===== config.mk =====
export PLATFORM = asap7
export DESIGN_NAME = menu_config_controller
export DESIGN_NICKNAME = d
export VERILOG_FILES = /design/src/rtl/menu_config_controller.sv
export SDC_FILE = /design/constraint.sdc
export NUM_CORES = 1
export LEC_CHECK = 0
export ABC_AREA = 1
export BUFFER_PORTS_ARGS = -buffer_cell BUFx4_ASAP7_75t_R
export CORE_MARGIN = 0.75
export CORE_UTILIZATION = 40
export CORNER = TC
export CTS_CLUSTER_DIAMETER = 15
export DETAILED_ROUTE_END_ITERATION = 16
export GPL_ROUTABILITY_DRIVEN = 0
export MAX_ROUTING_LAYER = M5
export PLACE_DENSITY = 0.67
export SLEW_MARGIN = 20
export SYNTH_ARGS = -nofsm -noshare
export SYNTH_HDL_FRONTEND = slang
export SYNTH_SLANG_ARGS = --single-unit

===== constraint.sdc =====
# times in ps, capacitances in fF
create_clock -name CLK -period 530 [get_ports CLK]
set_clock_uncertainty 15 [all_clocks]
set_input_delay 53 -clock CLK [delete_from_list [all_inputs] [get_ports CLK]]
set_output_delay 53 -clock CLK [all_outputs]
set_load 2 [all_outputs]

===== src/rtl/menu_config_controller.sv =====
// Rotary-encoder menu: debounces ENTER, runs browse/edit/commit over a
// small bank of configuration words and strobes each committed write.
module menu_config_controller #(
    parameter int NUM_REGS   = 4,
    parameter int DATA_W     = 8,
    parameter int MAX_VAL    = 200,
    parameter int DEB_CYCLES = 50000,
    parameter int TIMEOUT    = 1 << 24
) (
    input  logic                         CLK,
    input  logic                         RST_N,
    input  logic                         UP,
    input  logic                         DOWN,
    input  logic                         ENTER,
    output logic [$clog2(NUM_REGS)-1:0]  SEL,
    output logic                         EDIT_MODE,
    output logic [DATA_W-1:0]            SHOW_VAL,
    output logic                         WR_EN,
    output logic [$clog2(NUM_REGS)-1:0]  WR_ADDR,
    output logic [DATA_W-1:0]            WR_DATA,
    output logic [NUM_REGS*DATA_W-1:0]   CFG_OUT
);

    localparam int SW = $clog2(NUM_REGS);
    localparam int DW = $clog2(DEB_CYCLES + 1);
    localparam int TW = $clog2(TIMEOUT + 1);

    localparam logic [DW-1:0]     DEB_LAST = DW'(DEB_CYCLES - 1);
    localparam logic [TW-1:0]     TO_LAST  = TW'(TIMEOUT - 1);
    localparam logic [DATA_W-1:0] MAXV     = DATA_W'(MAX_VAL);

    typedef enum logic [1:0] {BROWSE, EDIT, COMMIT} state_t;

    state_t                           state_q;
    logic [SW-1:0]                    sel_q;
    logic [DATA_W-1:0]                work_q;
    logic [TW-1:0]                    idle_q;
    logic                             edit_q;
    logic                             wr_en_q;
    logic [SW-1:0]                    wr_addr_q;
    logic [DATA_W-1:0]                wr_data_q;
    logic [NUM_REGS-1:0][DATA_W-1:0]  cfg_q;

    logic [DW-1:0] deb_cnt_q, deb_cnt_d;
    logic          acc_q, acc_d;
    logic          press_q, press_d;

    logic step_up, step_dn;

    assign step_up = UP & ~DOWN;
    assign step_dn = DOWN & ~UP;

    // A level change is accepted only after DEB_CYCLES consecutive cycles.
    always_comb begin
        deb_cnt_d = '0;
        acc_d     = acc_q;
        press_d   = 1'b0;
        if (ENTER != acc_q) begin
            if (deb_cnt_q == DEB_LAST) begin
                acc_d   = ENTER;
                press_d = ENTER;
            end else begin
                deb_cnt_d = deb_cnt_q + DW'(1);
            end
        end
    end

    always_ff @(posedge CLK or negedge RST_N) begin
        if (!RST_N) begin
            deb_cnt_q <= '0;
            acc_q     <= 1'b0;
            press_q   <= 1'b0;
        end else begin
            deb_cnt_q <= deb_cnt_d;
            acc_q     <= acc_d;
            press_q   <= press_d;
        end
    end

    always_ff @(posedge CLK or negedge RST_N) begin
        if (!RST_N) begin
            state_q   <= BROWSE;
            sel_q     <= '0;
            work_q    <= '0;
            idle_q    <= '0;
            edit_q    <= 1'b0;
            wr_en_q   <= 1'b0;
            wr_addr_q <= '0;
            wr_data_q <= '0;
            cfg_q     <= '0;
        end else begin
            wr_en_q <= 1'b0;
            unique case (state_q)
                BROWSE: begin
                    if (press_q) begin
                        work_q  <= cfg_q[sel_q];
                        idle_q  <= '0;
                        edit_q  <= 1'b1;
                        state_q <= EDIT;
                    end else if (step_up) begin
                        sel_q <= sel_q + SW'(1);
                    end else if (step_dn) begin
                        sel_q <= sel_q - SW'(1);
                    end
                end
                EDIT: begin
                    if (press_q) begin
                        wr_en_q   <= 1'b1;
                        wr_addr_q <= sel_q;
                        wr_data_q <= work_q;
                        edit_q    <= 1'b0;
                        state_q   <= COMMIT;
                    end else if (UP | DOWN) begin
                        idle_q <= '0;
                        if (step_up && work_q < MAXV) begin
                            work_q <= work_q + DATA_W'(1);
                        end else if (step_dn && work_q != '0) begin
                            work_q <= work_q - DATA_W'(1);
                        end
                    end else if (idle_q == TO_LAST) begin
                        edit_q  <= 1'b0;
                        state_q <= BROWSE;
                    end else begin
                        idle_q <= idle_q + TW'(1);
                    end
                end
                COMMIT: begin
                    cfg_q[sel_q] <= work_q;
                    state_q      <= BROWSE;
                end
                default: begin
                    edit_q  <= 1'b0;
                    state_q <= BROWSE;
                end
            endcase
        end
    end

    assign SEL       = sel_q;
    assign EDIT_MODE = edit_q;
    assign SHOW_VAL  = edit_q ? work_q : cfg_q[sel_q];
    assign WR_EN     = wr_en_q;
    assign WR_ADDR   = wr_addr_q;
    assign WR_DATA   = wr_data_q;
    assign CFG_OUT   = cfg_q;

endmodule


# Word-level counts from Yosys, hierarchy flattened
# Index checks and enable logic that the tools add are counted.
[word_totals]
out_inout_bits = 54
input_bits = 5
regBits = 99
word_cells = 92
[classes]
mux = 35
reduce_logical = 14
n_eq_ne = 12
n_bitwise = 7
order_cmp = 3
n_addsub = 6
[op_table]
columns = ["operator", "count"]
rows = [
  ["25-bit two-way mux", 4],
  ["8-bit two-way mux", 8],
  ["25-bit case mux with 2 select lines", 1],
  ["32-bit bitwise mux", 1],
  ["16-bit two-way mux", 2],
  ["25-bit by 1-bit adder with 25-bit output (second input constant)", 1],
  ["25-bit by 24-bit equality test with 1-bit output (second input constant)", 1],
  ["16-bit by 1-bit adder with 16-bit output (second input constant)", 1],
  ["8-bit binary-select mux with 2-bit select", 1],
  ["8-bit demux with 2-bit select", 1],
  ["16-bit equality test (second input constant)", 1],
  ["8-bit case mux with 2 select lines", 1],
  ["2-bit two-way mux", 6],
  ["3-bit != test (second input constant)", 4],
  ["8-bit by 1-bit adder with 8-bit output (second input constant)", 1],
  ["8-bit < comparator (second input constant)", 1],
  ["1-bit two-way mux", 8],
  ["4-bit AND reduction", 2],
  ["8-bit nonzero test", 1],
  ["8-bit by 1-bit subtractor with 8-bit output (second input constant)", 1],
  ["2-bit != test (second input constant)", 3],
  ["3-bit AND reduction", 2],
  ["5-bit AND reduction", 1],
  ["1-bit inverter", 4],
  ["15 further kinds", 20],
]

# Longest topological paths before layout
# Gate-level depths: netlist (run 1).
[logic_depth]
ltp_word = 8
depth_mapped = 11
mapped_depth_nobuf = 11

# Worst setup path after synthesis (run 1)
# OpenSTA, ideal clock, no wires.
[synth_timing]
kind = "register to register"
from = "reg idle_q[0]"
to = "reg idle_q[0]"
setup_time_ps = 26.0
t_arrival_ps = 312.5
path_buffers = 1
path_slack_ps = 176.5
t_required_ps = 489.0
path_stages_with_launch = 12
synth_period_minus_slack_ps = 353.5
cell_sequence = "DFFASRHQNx1 > NOR2x1 > NAND2x2 > NOR2x2 > NAND3x2 > NOR2x2 > NAND2x2 > OAI21x1 > INVx4 > NAND2x2 > BUFx6f > AOI21x1"
[synth_via]
elab_chain_cells = 5
word_cells_on_any_way = 8
classes_between = "1 x add/sub; 2 x eq/ne; 4 x mux; 1 x reduce/logical"
[synth_lines]
columns = ["element", "line_no", "rtl"]
rows = [
  ["start: declaration", "37", "logic [TW-1:0] idle_q;"],
  ["start signal: assignment", "124", "idle_q <= idle_q + TW'(1);"],
  ["25-bit by 1-bit adder with 25-bit output", "124", ""],
  ["25-bit two-way mux", "120", "end else if (idle_q == TO_LAST) begin"],
  ["25-bit two-way mux", "113", "end else if (UP | DOWN) begin"],
  ["25-bit two-way mux", "107", "if (press_q) begin"],
  ["25-bit case mux with 2 select lines", "93", "unique case (state_q)"],
]
# Several ways; a longest one is shown, not always the timed one. The select of a mux whose other input is x is not followed.
# A chain may end at the register's enable or synchronous reset.

# Final worst setup path (run 1)
[layout_timing]
from = "reg sel_q[0], in the netlist SEL[0]"
to = "out SHOW_VAL[1]"
[layout_via]
elab_chain_cells = 3
[layout_lines]
columns = ["element", "line_no", "rtl"]
rows = [
  ["start: declaration", "35", "logic [SW-1:0] sel_q;"],
  ["start signal: assignment", "101", "sel_q <= sel_q + SW'(1);"],
  ["start signal: assignment", "103", "sel_q <= sel_q - SW'(1);"],
  ["8-bit binary-select mux with 2-bit select", "141", "assign SHOW_VAL = edit_q ? work_q : cfg_q[sel_q];"],
  ["8-bit two-way mux (not written as such)", "141", ""],
  ["8-bit two-way mux", "141", ""],
  ["end: declaration", "17", "output logic [DATA_W-1:0] SHOW_VAL,"],
]
# No other way between the ends. The select of a mux whose other input is x is not followed.

==> results of run 1 <==
==> metal layers <==
layer | vias up | GRT usage [%]
M1 | 2231 | -
M2 | 3176 | 18.1
M3 | 209 | 15.2
M4 | 48 | 1.62
M5 | 0 | 1.94
M6 | 0 | -
M7 | - | -
==> worst max-delay path by stage <==
stage / startpoint / endpoint / slack [ps] / cells past startpoint
2_1_floorplan: idle_q[0]$_DFFE_PN0P_ / idle_q[0]$_DFFE_PN0P_ / 177 / 11
3_3_place_gp: state_q[1]$_DFFE_PN0P_ / work_q[7]$_DFFE_PN0P_ / 127 / 10
3_5_place_dp: state_q[1]$_DFFE_PN0P_ / work_q[7]$_DFFE_PN0P_ / 123 / 10
4_1_cts: SEL[0]$_DFFE_PN0P_ / SHOW_VAL[0] / 81 / 7
5_1_grt: SEL[0]$_DFFE_PN0P_ / SHOW_VAL[0] / 65 / 7
6_report: SEL[0]$_DFFE_PN0P_ / SHOW_VAL[1] / 82 / 7
==> kinds of logic (layout without fill, tap and decap cells) <==
logic type,Yosys count,after routing
and+or+nand+nor,222,222
AOI/OAI and AO/OA,155,155
buffers and inverters,132,200
DFF,99,99
xor gates and xnor gates,20,20
adders and majority gates,1,1
other,1,99
==> state kept, by name, indices dropped and copies added (netlist names) <==
name and flops:
acc_q 1, EDIT_MODE 1, deb_cnt_q 16, WR_DATA 8
WR_ADDR 2, WR_EN 1, work_q 8, SEL 2
state_q 2, idle_q 25, press_q 1, CFG_OUT 32
==> worst register-to-register path, stage delays in order, from the launching register on <==
cell and delay [ps]:
DFFASRHQNx1 90, INVx1 26, NOR2x1 27, BUFx3 37, INVx1 13, BUFx3 32
NOR2x1 18, AO21x1 70, AOI21x1 33, OAI21x1 17, NAND2x1 13
==> power groups by stage <==
stage	Clock, uW	Combinational, uW	Sequential (uW)
2_1_floorplan	0	35.5	136
3_3_place_gp	0	51.8	136
3_5_place_dp	0	51.6	137
4_1_cts	132	51.9	132
5_1_grt	138	57.0	132
6_report	129	54.3	132
==> layout make-up <==
type	instances	area, um2
clock buffer	9	0.919
multi-input combinational	398	40.6
inverter	116	5.15
tap	106	3.09
tie	99	4.33
clock inverter	7	1.60
timing repair buffer	68	7.32
fill	1131	107
sequential	99	37.5
==> stage by stage <==
step                worst slack [ps]  hold WS [ps]
detailed placement               123          51.6
CTS                             81.2          1.91
floorplan                        177          16.8
global route                    64.6          5.33
finish                          81.8          10.3
global placement                 127          51.8
==> synth_stat cells (14+ instances only) <==
cell         count
INVx1          113
NAND2x1         54
OAI21x1         38
AND3x1          36
AND2x2          16
DFFASRHQNx1     99
NOR2x1          87
XOR2x2          18
AOI21x1         14
AO21x1          72
==> what timing repair did <==
item	in CTS	in global routing
hold buffers	1	3
gates resized for setup	0	0
hold endpoints to repair	2	54
setup buffers	0	0
==> key figures, run 1 <==
Logic synthesis
  – Asr flop ratio synth: 100%
  – Warnings, synthesis: 1
  – Main area contributors after synthesis: DFFASRHQNx1 (44%), NOR2x1 (9.0%), AO21x1 (7.4%), INVx1 (5.8%), NAND2x1 (5.6%)
  – Sequential fraction of the synthesis area: 44.3%
  – Largest family of logic cells by synthesized area: simple AND/OR/NAND/NOR gates
  – Top-area cell type share of the netlist area: 44.3%
  – XOR/XNOR share of the synthesized area: 3.79%
  – Compound-cell area share of the yosys netlist: 19.9%
  – #FFs+latches synth: 99
  – Synth cell types: 33
  – Syn avg cell area: 0.134 um2
  – Most used flip-flop cell after synthesis: DFFASRHQNx1
  – Mapped Cells: 630
  – Synthesized cell area: 84.7 um2
  – Simple-Gate Fraction of Synth Area: 24.0%
  – Post-synthesis adder-cell area fraction: 0.241%
  – Top cell type by total area after synthesis: DFFASRHQNx1

Pwr
  – Combinational share of power: 17.2%
  – Post-layout power: 315 uW
  – Worst IR Drop VDD: 0.00128 V
  – P_int: 185 uW
  – Sw Share: 41.1%
  – Clk pwr share: 40.9%
  – Lkg Pwr: 0.0803 uW
  – Power Dens Cells: 3130 nW/um2
  – Seq pwr share: 41.9%
  – Net Switching: 129 uW

Placed design
  – Port bufs: 58
  – Post-placement cell count: 880
  – Placed instance area: 97.0 um2
  – HPWL Detailed: 1.16 mm

Routing
  – Via density: 6.28
  – Top layer in use: M5
  – DR vias: 5664
  – DRT iter0 DRCs: 120
  – Antenna viol nets, final: 0
  – 1st-pass router iterations: 4
  – M4 Routed Length: 92 um
  – Total Wirelength: 1.57 mm
  – Routed wl M3: 785 um
  – Routed WL per cell: 1.75 um
  – M2 WL: 665 um
  – # DRC: 0

Critical path
  – Worst Path Buf+Inv: 2
  – Critical path's slowest cell: DFFASRHQNx1
  – Crit-path leading delay family: compound AO/OA/AOI/OAI gates
  – Endpoint class of the critical path: output pin
  – Reg2reg path depth: 10
  – Critical path class: register to output pin
  – Startpoint types: register
  – Reg-to-Reg Start: state_q[1]$_DFFE_PN0P_
  – Most used cell, CP: NOR2x1
  – Worst path cell trace: INVx1, NOR2x1, AO22x1, AOI221x1, NOR2x1, AO21x1, BUFx4
  – Crit-path max cell delay: 84 ps
  – Worst Path Arrival: 380 ps
  – Reg-to-reg endpoint: work_q[7]$_DFFE_PN0P_
  – Slack of the worst reg-to-reg path: 122 ps
  – Critical path peak fanout: 10
  – WP data required: 462 ps

Final layout
  – Commonest non-fill, non-tap cell in the layout: INVx1
  – Final nets: 797
  – Area delta synth->final: 18.7%
  – Commonest cells after routing, fill and taps aside: INVx1 (113), DFFASRHQNx1 (99), TIEHIx1 (99), NOR2x1 (87), AO21x1 (72)
  – Finished Cell Area: 101 um2
  – Final Non-Filler Cells: 902
  – Final core occ: 48.4%
  – Share of layout cells above drive strength 1: 18.0%
  – Antenna fix cells: 0

Floorplan
  – Core area: 208 um2
  – I/O pins: 59
  – # rows: 53
  – Die Width: 16.1 um
  – Die area: 258 um2
  – Die Y: 16.1 um
  – Initial Util: 40.8%

STA
  – RSZ-0062 raised after global routing: no
  – Final Critical Period: 448 ps
  – Fmax: 2230 MHz
  – # setup viols final: 0
  – Final setup TNS: 0 ps
  – Worst-Margin Slew: 149 ps
  – Hold Fails Final Rpt: 0
  – Crit share post-route: 84.6%
  – Slew Limit Fails: 0
  – Slew Limit Headroom: 53.4%

Hold path
  – HP Class: primary input to register
  – Worst Hold Path EP: press_q$_DFF_PN0_
  – HP Start: ENTER
  – WHS Path Cells: 3

CTS
  – H-tree levels: 3
  – CTS buffer count: 9
  – Clock tree buffer depth: 2
  – Clock transition at the registers of the reported paths: 33 ps
  – Clock Latency Late Sink: 69 ps
  – CTS tree: done
  – CTS root buffer: BUFx4
  – Clock sink total: 99

Global route
  – GRT Total Usage: 9.86%
  – GRT overflow: 0
  – Largest net degree at the start of global routing: 83
  – Vias in the first global route: 5181
  – First-pass GRT wire length: 2.58 mm

Run status
  – Status: finished clean

Run
  – Number of max-cap violations: 0
No activity file was read; power rests on OpenSTA's default activity.
==> inputs of run 2 (changes only) <==
--- a/config.mk
+++ b/config.mk
@@ -14,7 +14,7 @@
 export DETAILED_ROUTE_END_ITERATION = 16
 export GPL_ROUTABILITY_DRIVEN = 0
 export MAX_ROUTING_LAYER = M5
-export PLACE_DENSITY = 0.67
+export PLACE_DENSITY = 0.69
 export SLEW_MARGIN = 20
 export SYNTH_ARGS = -nofsm -noshare
 export SYNTH_HDL_FRONTEND = slang
==> constraint.sdc (replaced) <==
# times in ps, capacitances in fF
create_clock -name CLK -period 370 [get_ports CLK]
set_clock_uncertainty 15 [all_clocks]
set_input_delay 37 -clock CLK [delete_from_list [all_inputs] [get_ports CLK]]
set_output_delay 37 -clock CLK [all_outputs]
set_load 2 [all_outputs]
==> key figures, run 2 (synthesized netlist as in run 1, its figures left out) <==
STA
  – Hold Fails Final Rpt: 0 (unchanged)
  – Fmax: 2750 MHz
  – RSZ-0062 raised after global routing: yes
  – Crit share post-route: 98.4%
  – Final setup TNS: 0 ps (unchanged)
  – # setup viols final: 0 (unchanged)
  – Final Critical Period: 364 ps
  – Hold slack: 2.02 ps (-8.29 ps)
  – Slew Limit Headroom: 41.6% (-12 points)
  – Slew Limit Fails: 0 (unchanged)
  – Worst-Margin Slew: 187 ps (+37.8 ps)

Routing
  – Total Wirelength: 1.64 mm (+4.1%)
  – Via density: 6.26 (-0.30%)
  – # DRC: 0 (unchanged)
  – Routed WL per cell: 1.75 um (+0.29%)
  – Antenna viol nets, final: 0 (unchanged)
  – 1st-pass router iterations: 3 (-1)
  – DRT iter0 DRCs: 126 (+5.0%)
  – DR vias: 5860 (+3.5%)

Pwr
  – Combinational share of power: 27.4% (+10 points)
  – P_int: 305 uW (+65%)
  – Sw Share: 37.4% (-3.7 points)
  – Worst IR Drop VDD: 0.00252 V (+97%)
  – Net Switching: 183 uW (+41%)
  – Clk pwr share: 34.6% (-6.3 points)
  – Seq pwr share: 38.0% (-3.9 points)
  – Lkg Pwr: 0.0866 uW (+7.8%)
  – Power Dens Cells: 4750 nW/um2 (+52%)

CTS
  – Clock Latency Late Sink: 69 ps (about the same)
  – CTS buffer count: 9 (unchanged)
  – Clock tree buffer depth: 2 (unchanged)
  – CTS root buffer: BUFx4
  – H-tree levels: 3 (unchanged)
  – Clock transition at the registers of the reported paths: 28 ps (-5 ps)
  – CTS tree: done
  – Clock sink total: 99 (unchanged)

Final layout
  – Commonest non-fill, non-tap cell in the layout: INVx1
  – Commonest cells after routing, fill and taps aside: INVx1 (111), DFFASRHQNx1 (99), TIEHIx1 (99), NOR2x1 (84), AO21x1 (72)
  – Area delta synth->final: 21.4%
  – Final nets: 831 (+4.3%)
  – Finished Cell Area: 103 um2 (+2.3%)
  – Antenna fix cells: 0 (unchanged)
  – Layout fillers: 1115 (-1.4%)
  – Max FFs per register: 32 (unchanged)
  – Share of layout cells above drive strength 1: 22.9% (+4.9 points)

Global route
  – First-pass GRT wire length: 2.65 mm (+2.8%)
  – Vias in the first global route: 5327 (+2.8%)
  – GRT Total Usage: 10.2% (+0.38 points)
  – Largest net degree at the start of global routing: 62 (-25%)
  – GRT overflow: 0 (unchanged)

Critical path
  – Critical path's slowest cell: DFFASRHQNx1
  – Critical path peak fanout: 4 (-6)
  – Startpoint types: register
  – WP data required: 318 ps (-144 ps)
  – Reg-to-reg endpoint: idle_q[10]$_DFFE_PN0P_
  – Worst path cell trace: BUFx3, NOR2x2, BUFx6f, AO22x2, AOI221x1, NOR2x1, AO21x1, BUFx4f
  – Reg-to-Reg Start: idle_q[0]$_DFFE_PN0P_
  – Endpoint class of the critical path: output pin
  – Critical path class: register to output pin
  – Worst Path Arrival: 312 ps (-68 ps)
  – Slack of the worst reg-to-reg path: 22 ps (-100 ps)
  – Crit-path max cell delay: 63 ps (-21 ps)
  – Reg2reg path depth: 10 (unchanged)

Floorplan
  – # rows: 53 (unchanged)
  – I/O pins: 59 (unchanged)
  – Core area: 208 um2 (unchanged)
  – Die area: 258 um2 (unchanged)
  – Initial Util: 40.8% (unchanged)
  – Die Width: 16.1 um (unchanged)
  – Die Y: 16.1 um (unchanged)

Run
  – Number of max-cap violations: 0 (unchanged)

Run status
  – Status: finished clean

Placed design
  – HPWL Detailed: 1.21 mm (+4.2%)
  – Placed instance area: 98.1 um2 (+1.2%)
  – Port bufs: 58 (unchanged)

Hold path
  – HP Class: primary input to async pin
==> run 2: power by group through the flow <==
stage / logic (uW) / clock network (uW) / registers (uW)
after CTS: 118 / 173 / 186
after detailed placement: 79.9 / 0 / 193
final: 134 / 169 / 186
after floorplan: 50.8 / 0 / 195
after global routing: 140 / 181 / 186
after global placement: 79.4 / 0 / 193
==> run 2: metal layers <==
metal	vias up	wire length (um)	track usage [%]
M1	2299	-	-
M2	3291	657	17.7
M3	230	847	16.6
M4	40	104	2.41
M5	0	29	1.44
M6	0	0	-
M7	-	0	-
==> run 2: how the worst max path moves through the flow <==
stage,start,end,slack [ps],depth (start not counted)
floorplan,idle_q[0]$_DFFE_PN0P_,idle_q[0]$_DFFE_PN0P_,17,11
global placement,idle_q[1]$_DFFE_PN0P_,idle_q[22]$_DFFE_PN0P_,16,10
detailed placement,idle_q[1]$_DFFE_PN0P_,idle_q[22]$_DFFE_PN0P_,11,10
CTS,SEL[0]$_DFFE_PN0P_,SHOW_VAL[3],0.5,7
global route,SEL[0]$_DFFE_PN0P_,SHOW_VAL[6],-7,8
finish,SEL[0]$_DFFE_PN0P_,SHOW_VAL[7],6,8
==> run 2: final cells by class <==
class | instances | area, um2 | area share (%)
Timing Repair Buffer | 102 | 10.2 | 9.91
Tap cell | 106 | 3.09 | 3.00
Multi-Input combinational cell | 398 | 41.0 | 39.8
Sequential cell | 99 | 37.5 | 36.5
Inverter | 116 | 5.19 | 5.05
Clock buffer | 12 | 1.24 | 1.20
Clock inverter | 4 | 0.306 | 0.298
Tie cell | 99 | 4.33 | 4.21
==> run 2: what timing repair did <==
action	in CTS	in global routing
gates resized for setup	9	17
endpoints found under the setup margin	8	28
endpoints found under the hold margin	40	0
setup buffers	13	11
hold buffers	5	0
pin swaps	3	11
==> run 2: through the flow <==
stage	std cells	setup WS, ps	utilization (%)	power (uW)
2_1_floorplan	728	16.5	-	246
3_3_place_gp	891	16.2	47.2	273
3_5_place_dp	891	11.2	47.2	273
4_1_cts	925	0.475	48.9	476
5_1_grt	936	-7.38	49.5	506
6_report	936	5.84	49.5	488
==> run 2: critical path: cells and delay by family (launching register included) <==
| kind | cells | cell delay, ps |
|---|---|---|
| compound gates | 3 | 82 |
| buf+inv | 3 | 69 |
| simple gates | 2 | 30 |
| flops | 1 | 63 |
==> inputs of run 3 (changes only) <==
--- a/config.mk
+++ b/config.mk
@@ -14,7 +14,7 @@
 export DETAILED_ROUTE_END_ITERATION = 16
 export GPL_ROUTABILITY_DRIVEN = 0
 export MAX_ROUTING_LAYER = M5
-export PLACE_DENSITY = 0.69
+export PLACE_DENSITY_LB_ADDON = 0.15
 export SLEW_MARGIN = 20
 export SYNTH_ARGS = -nofsm -noshare
 export SYNTH_HDL_FRONTEND = slang
==> key figures, run 3 (synthesized netlist as in run 1, its figures left out) <==
Pwr
  – Worst IR Drop VDD: 0.00241 V (-4.2%)
  – Post-layout power: 492 uW (+0.81%)
  – Combinational share of power: 24.3% (-3.1 points)
  – Sw Share: 36.9% (-0.50 points)
  – P_int: 310 uW (+1.6%)
  – Clk pwr share: 37.9% (+3.3 points)
  – Seq pwr share: 37.8% (-0.2 points)
  – Net Switching: 182 uW (-0.55%)
  – Lkg Pwr: 0.0849 uW (-1.9%)
  – Power Dens Cells: 4820 nW/um2 (+1.4%)

STA
  – Worst-Margin Slew: 152 ps (-34.9 ps)
  – RSZ-0062 raised after global routing: yes
  – Slew Limit Headroom: 52.4% (+11 points)
  – Hold Fails Final Rpt: 0 (unchanged)
  – Hold slack: 8.75 ps (+6.72 ps)
  – Slew Limit Fails: 0 (unchanged)
  – Final Critical Period: 366 ps (+1.53 ps)
  – Crit share post-route: 98.8% (+0.41 points)
  – Fmax: 2730 MHz (-0.42%)
  – # setup viols final: 0 (unchanged)

Final layout
  – Final core occ: 49.2% (-0.31 points)
  – Final Non-Filler Cells: 930 (-0.64%)
  – Final nets: 825 (-0.72%)
  – Finished Cell Area: 102 um2 (-0.62%)
  – Commonest non-fill, non-tap cell in the layout: INVx1
  – Layout fillers: 1132 (+1.5%)
  – Share of layout cells above drive strength 1: 21.5% (-1.4 points)
  – Commonest cells after routing, fill and taps aside: INVx1 (111), DFFASRHQNx1 (99), TIEHIx1 (99), NOR2x1 (84), AO21x1 (72)
  – Max FFs per register: 32 (unchanged)
  – Area delta synth->final: 20.7%
  – Antenna fix cells: 0 (unchanged)

CTS
  – H-tree levels: 3 (unchanged)
  – CTS tree: done
  – Clock Latency Late Sink: 68 ps (about the same)
  – Clock tree buffer depth: 2 (unchanged)
  – CTS root buffer: BUFx4
  – CTS buffer count: 9 (unchanged)
  – Clock sink total: 99 (unchanged)
  – Clock transition at the registers of the reported paths: 29 ps (about the same)

Floorplan
  – Initial Util: 40.8% (unchanged)
  – Die Width: 16.1 um (unchanged)
  – Die area: 258 um2 (unchanged)
  – Core area: 208 um2 (unchanged)
  – Die Y: 16.1 um (unchanged)
  – I/O pins: 59 (unchanged)
  – # rows: 53 (unchanged)

Critical path
  – Critical path endpoint: SHOW_VAL[2]
  – Endpoint class of the critical path: output pin
  – Critical path peak fanout: 5 (+1)
  – WP data required: 318 ps (about the same)
  – Worst path cell trace: BUFx3, AND2x4, AO22x1, AOI221x1, NOR2x1, AO21x1, BUFx4
  – Critical path class: register to output pin
  – Worst setup path start: SEL[0]$_DFFE_PN0P_
  – Critical path's slowest cell: DFFASRHQNx1
  – WP depth: 7 (-1)
  – Startpoint types: register
  – Worst Path Arrival: 314 ps (+2 ps)
  – Reg-to-reg endpoint: idle_q[15]$_DFFE_PN0P_
  – Reg-to-Reg Start: idle_q[1]$_DFFE_PN0P_
  – Crit-path max cell delay: 68 ps (+5 ps)
  – Slack of the worst reg-to-reg path: 21 ps (about the same)
  – Crit-path leading delay family: compound AO/OA/AOI/OAI gates
  – Reg2reg path depth: 10 (unchanged)
  – Worst Path Buf+Inv: 2 (-1)

Routing
  – M2 WL: 707 um (+7.6%)
  – 1st-pass router iterations: 4 (+1)
  – Routed WL per cell: 1.84 um (+5.3%)
  – # DRC: 0 (unchanged)
  – DRT iter0 DRCs: 106 (-16%)
  – Antenna viol nets, final: 0 (unchanged)
  – DR vias: 5825 (-0.60%)
  – Via density: 6.26 (about the same)
  – M4 Routed Length: 97 um (-6.7%)
  – Routed wl M3: 873 um (+3.1%)
  – Total Wirelength: 1.71 mm (+4.6%)

Global route
  – GRT Total Usage: 10.8% (+0.58 points)
  – GRT overflow: 0 (unchanged)
  – First-pass GRT wire length: 2.78 mm (+5.1%)
  – Vias in the first global route: 5563 (+4.4%)
  – Largest net degree at the start of global routing: 78 (+26%)

Placed design
  – Post-placement cell count: 892 (+0.11%)
  – Placed instance area: 98.2 um2 (about the same)
  – HPWL Detailed: 1.24 mm (+2.4%)
  – Port bufs: 58 (unchanged)

Hold path
  – HP Class: primary input to async pin

Run status
  – Status: finished clean

Run
  – Number of max-cap violations: 0 (unchanged)
-- run 3: cell types whose count changed in the layout (fill, tap and decap cells not counted) --
| cell | change |
|---|---|
| AO22x1 | +7 |
| AO22x2 | -7 |
| BUFx2 | -1 |
| BUFx3 | -5 |
| BUFx4 | +6 |
| BUFx4f | -6 |
| INVx2 | +1 |
| INVx3 | -2 |
| NOR2x2 | +1 |
-- run 3: how the worst min path moves through the flow --
stage,from,endpoint,cells past startpoint
3_3_place_gp,RST_N,WR_DATA[3]$_DFFE_PN0P_,1
5_1_grt,RST_N,work_q[5]$_DFFE_PN0P_,4
4_1_cts,ENTER,press_q$_DFF_PN0_,4
2_1_floorplan,RST_N,CFG_OUT[0]$_DFFE_PN0P_,0
6_report,RST_N,work_q[5]$_DFFE_PN0P_,4
3_5_place_dp,RST_N,WR_DATA[5]$_DFFE_PN0P_,1
-- run 3: cell type report --
| class | count | area, um2 | share of cell area, % |
|---|---|---|---|
| clock buffers | 13 | 1.55 | 1.51 |
| flip-flops and latches | 99 | 37.5 | 36.7 |
| multi-input cells | 399 | 41.0 | 40.1 |
| clock inverters | 3 | 0.233 | 0.228 |
| repair buffers | 95 | 9.29 | 9.09 |
| well taps | 106 | 3.09 | 3.02 |
| inverters | 116 | 5.18 | 5.06 |
| tie cells | 99 | 4.33 | 4.24 |
-- run 3: metrics by stage --
| step | setup WS, ps | TNS, ps |
|---|---|---|
| floorplan | 16.5 | 0 |
| global placement | 29.2 | 0 |
| detailed placement | 22.9 | 0 |
| CTS | 1.30 | 0 |
| global route | -9.15 | -56.8 |
| finish | 4.31 | 0 |
-- run 3: routing by layer --
| layer | GRT usage, % | share of wire [%] |
|---|---|---|
| M4 | 1.85 | 5.7 |
| M5 | 1.94 | 2.0 |
| M2 | 19.2 | 41 |
| M7 | - | 0 |
| M3 | 17.4 | 51 |
| M6 | - | 0 |
-- run 3: repair_timing --
item	CTS	global route
setup endpoints to repair	8	8
hold endpoints to repair	24	0
hold buffers	5	0
gates resized for setup	10	0
pin swaps	4	1
cloned	1	0
setup buffers	12	4
-- run 3: worst register-to-register path, stage delays in order, from the launching register on --
cell and delay [ps]:
DFFASRHQNx1 72, NOR2x1 29, NAND2x2 23, NOR2x2 22
NAND3x2 20, NOR2x2 24, NAND2x2 20, OAI21x1 21
BUFx6f 40, OA21x2 38, NOR2x1 10
-- run 3: power groups by stage --
stage / registers [uW] / clock network (uW) / logic, uW
after global routing: 186 / 201 / 124
after global placement: 193 / 0 / 78.5
after floorplan: 195 / 0 / 50.8
after CTS: 186 / 191 / 114
final: 186 / 187 / 120
after detailed placement: 193 / 0 / 78.5
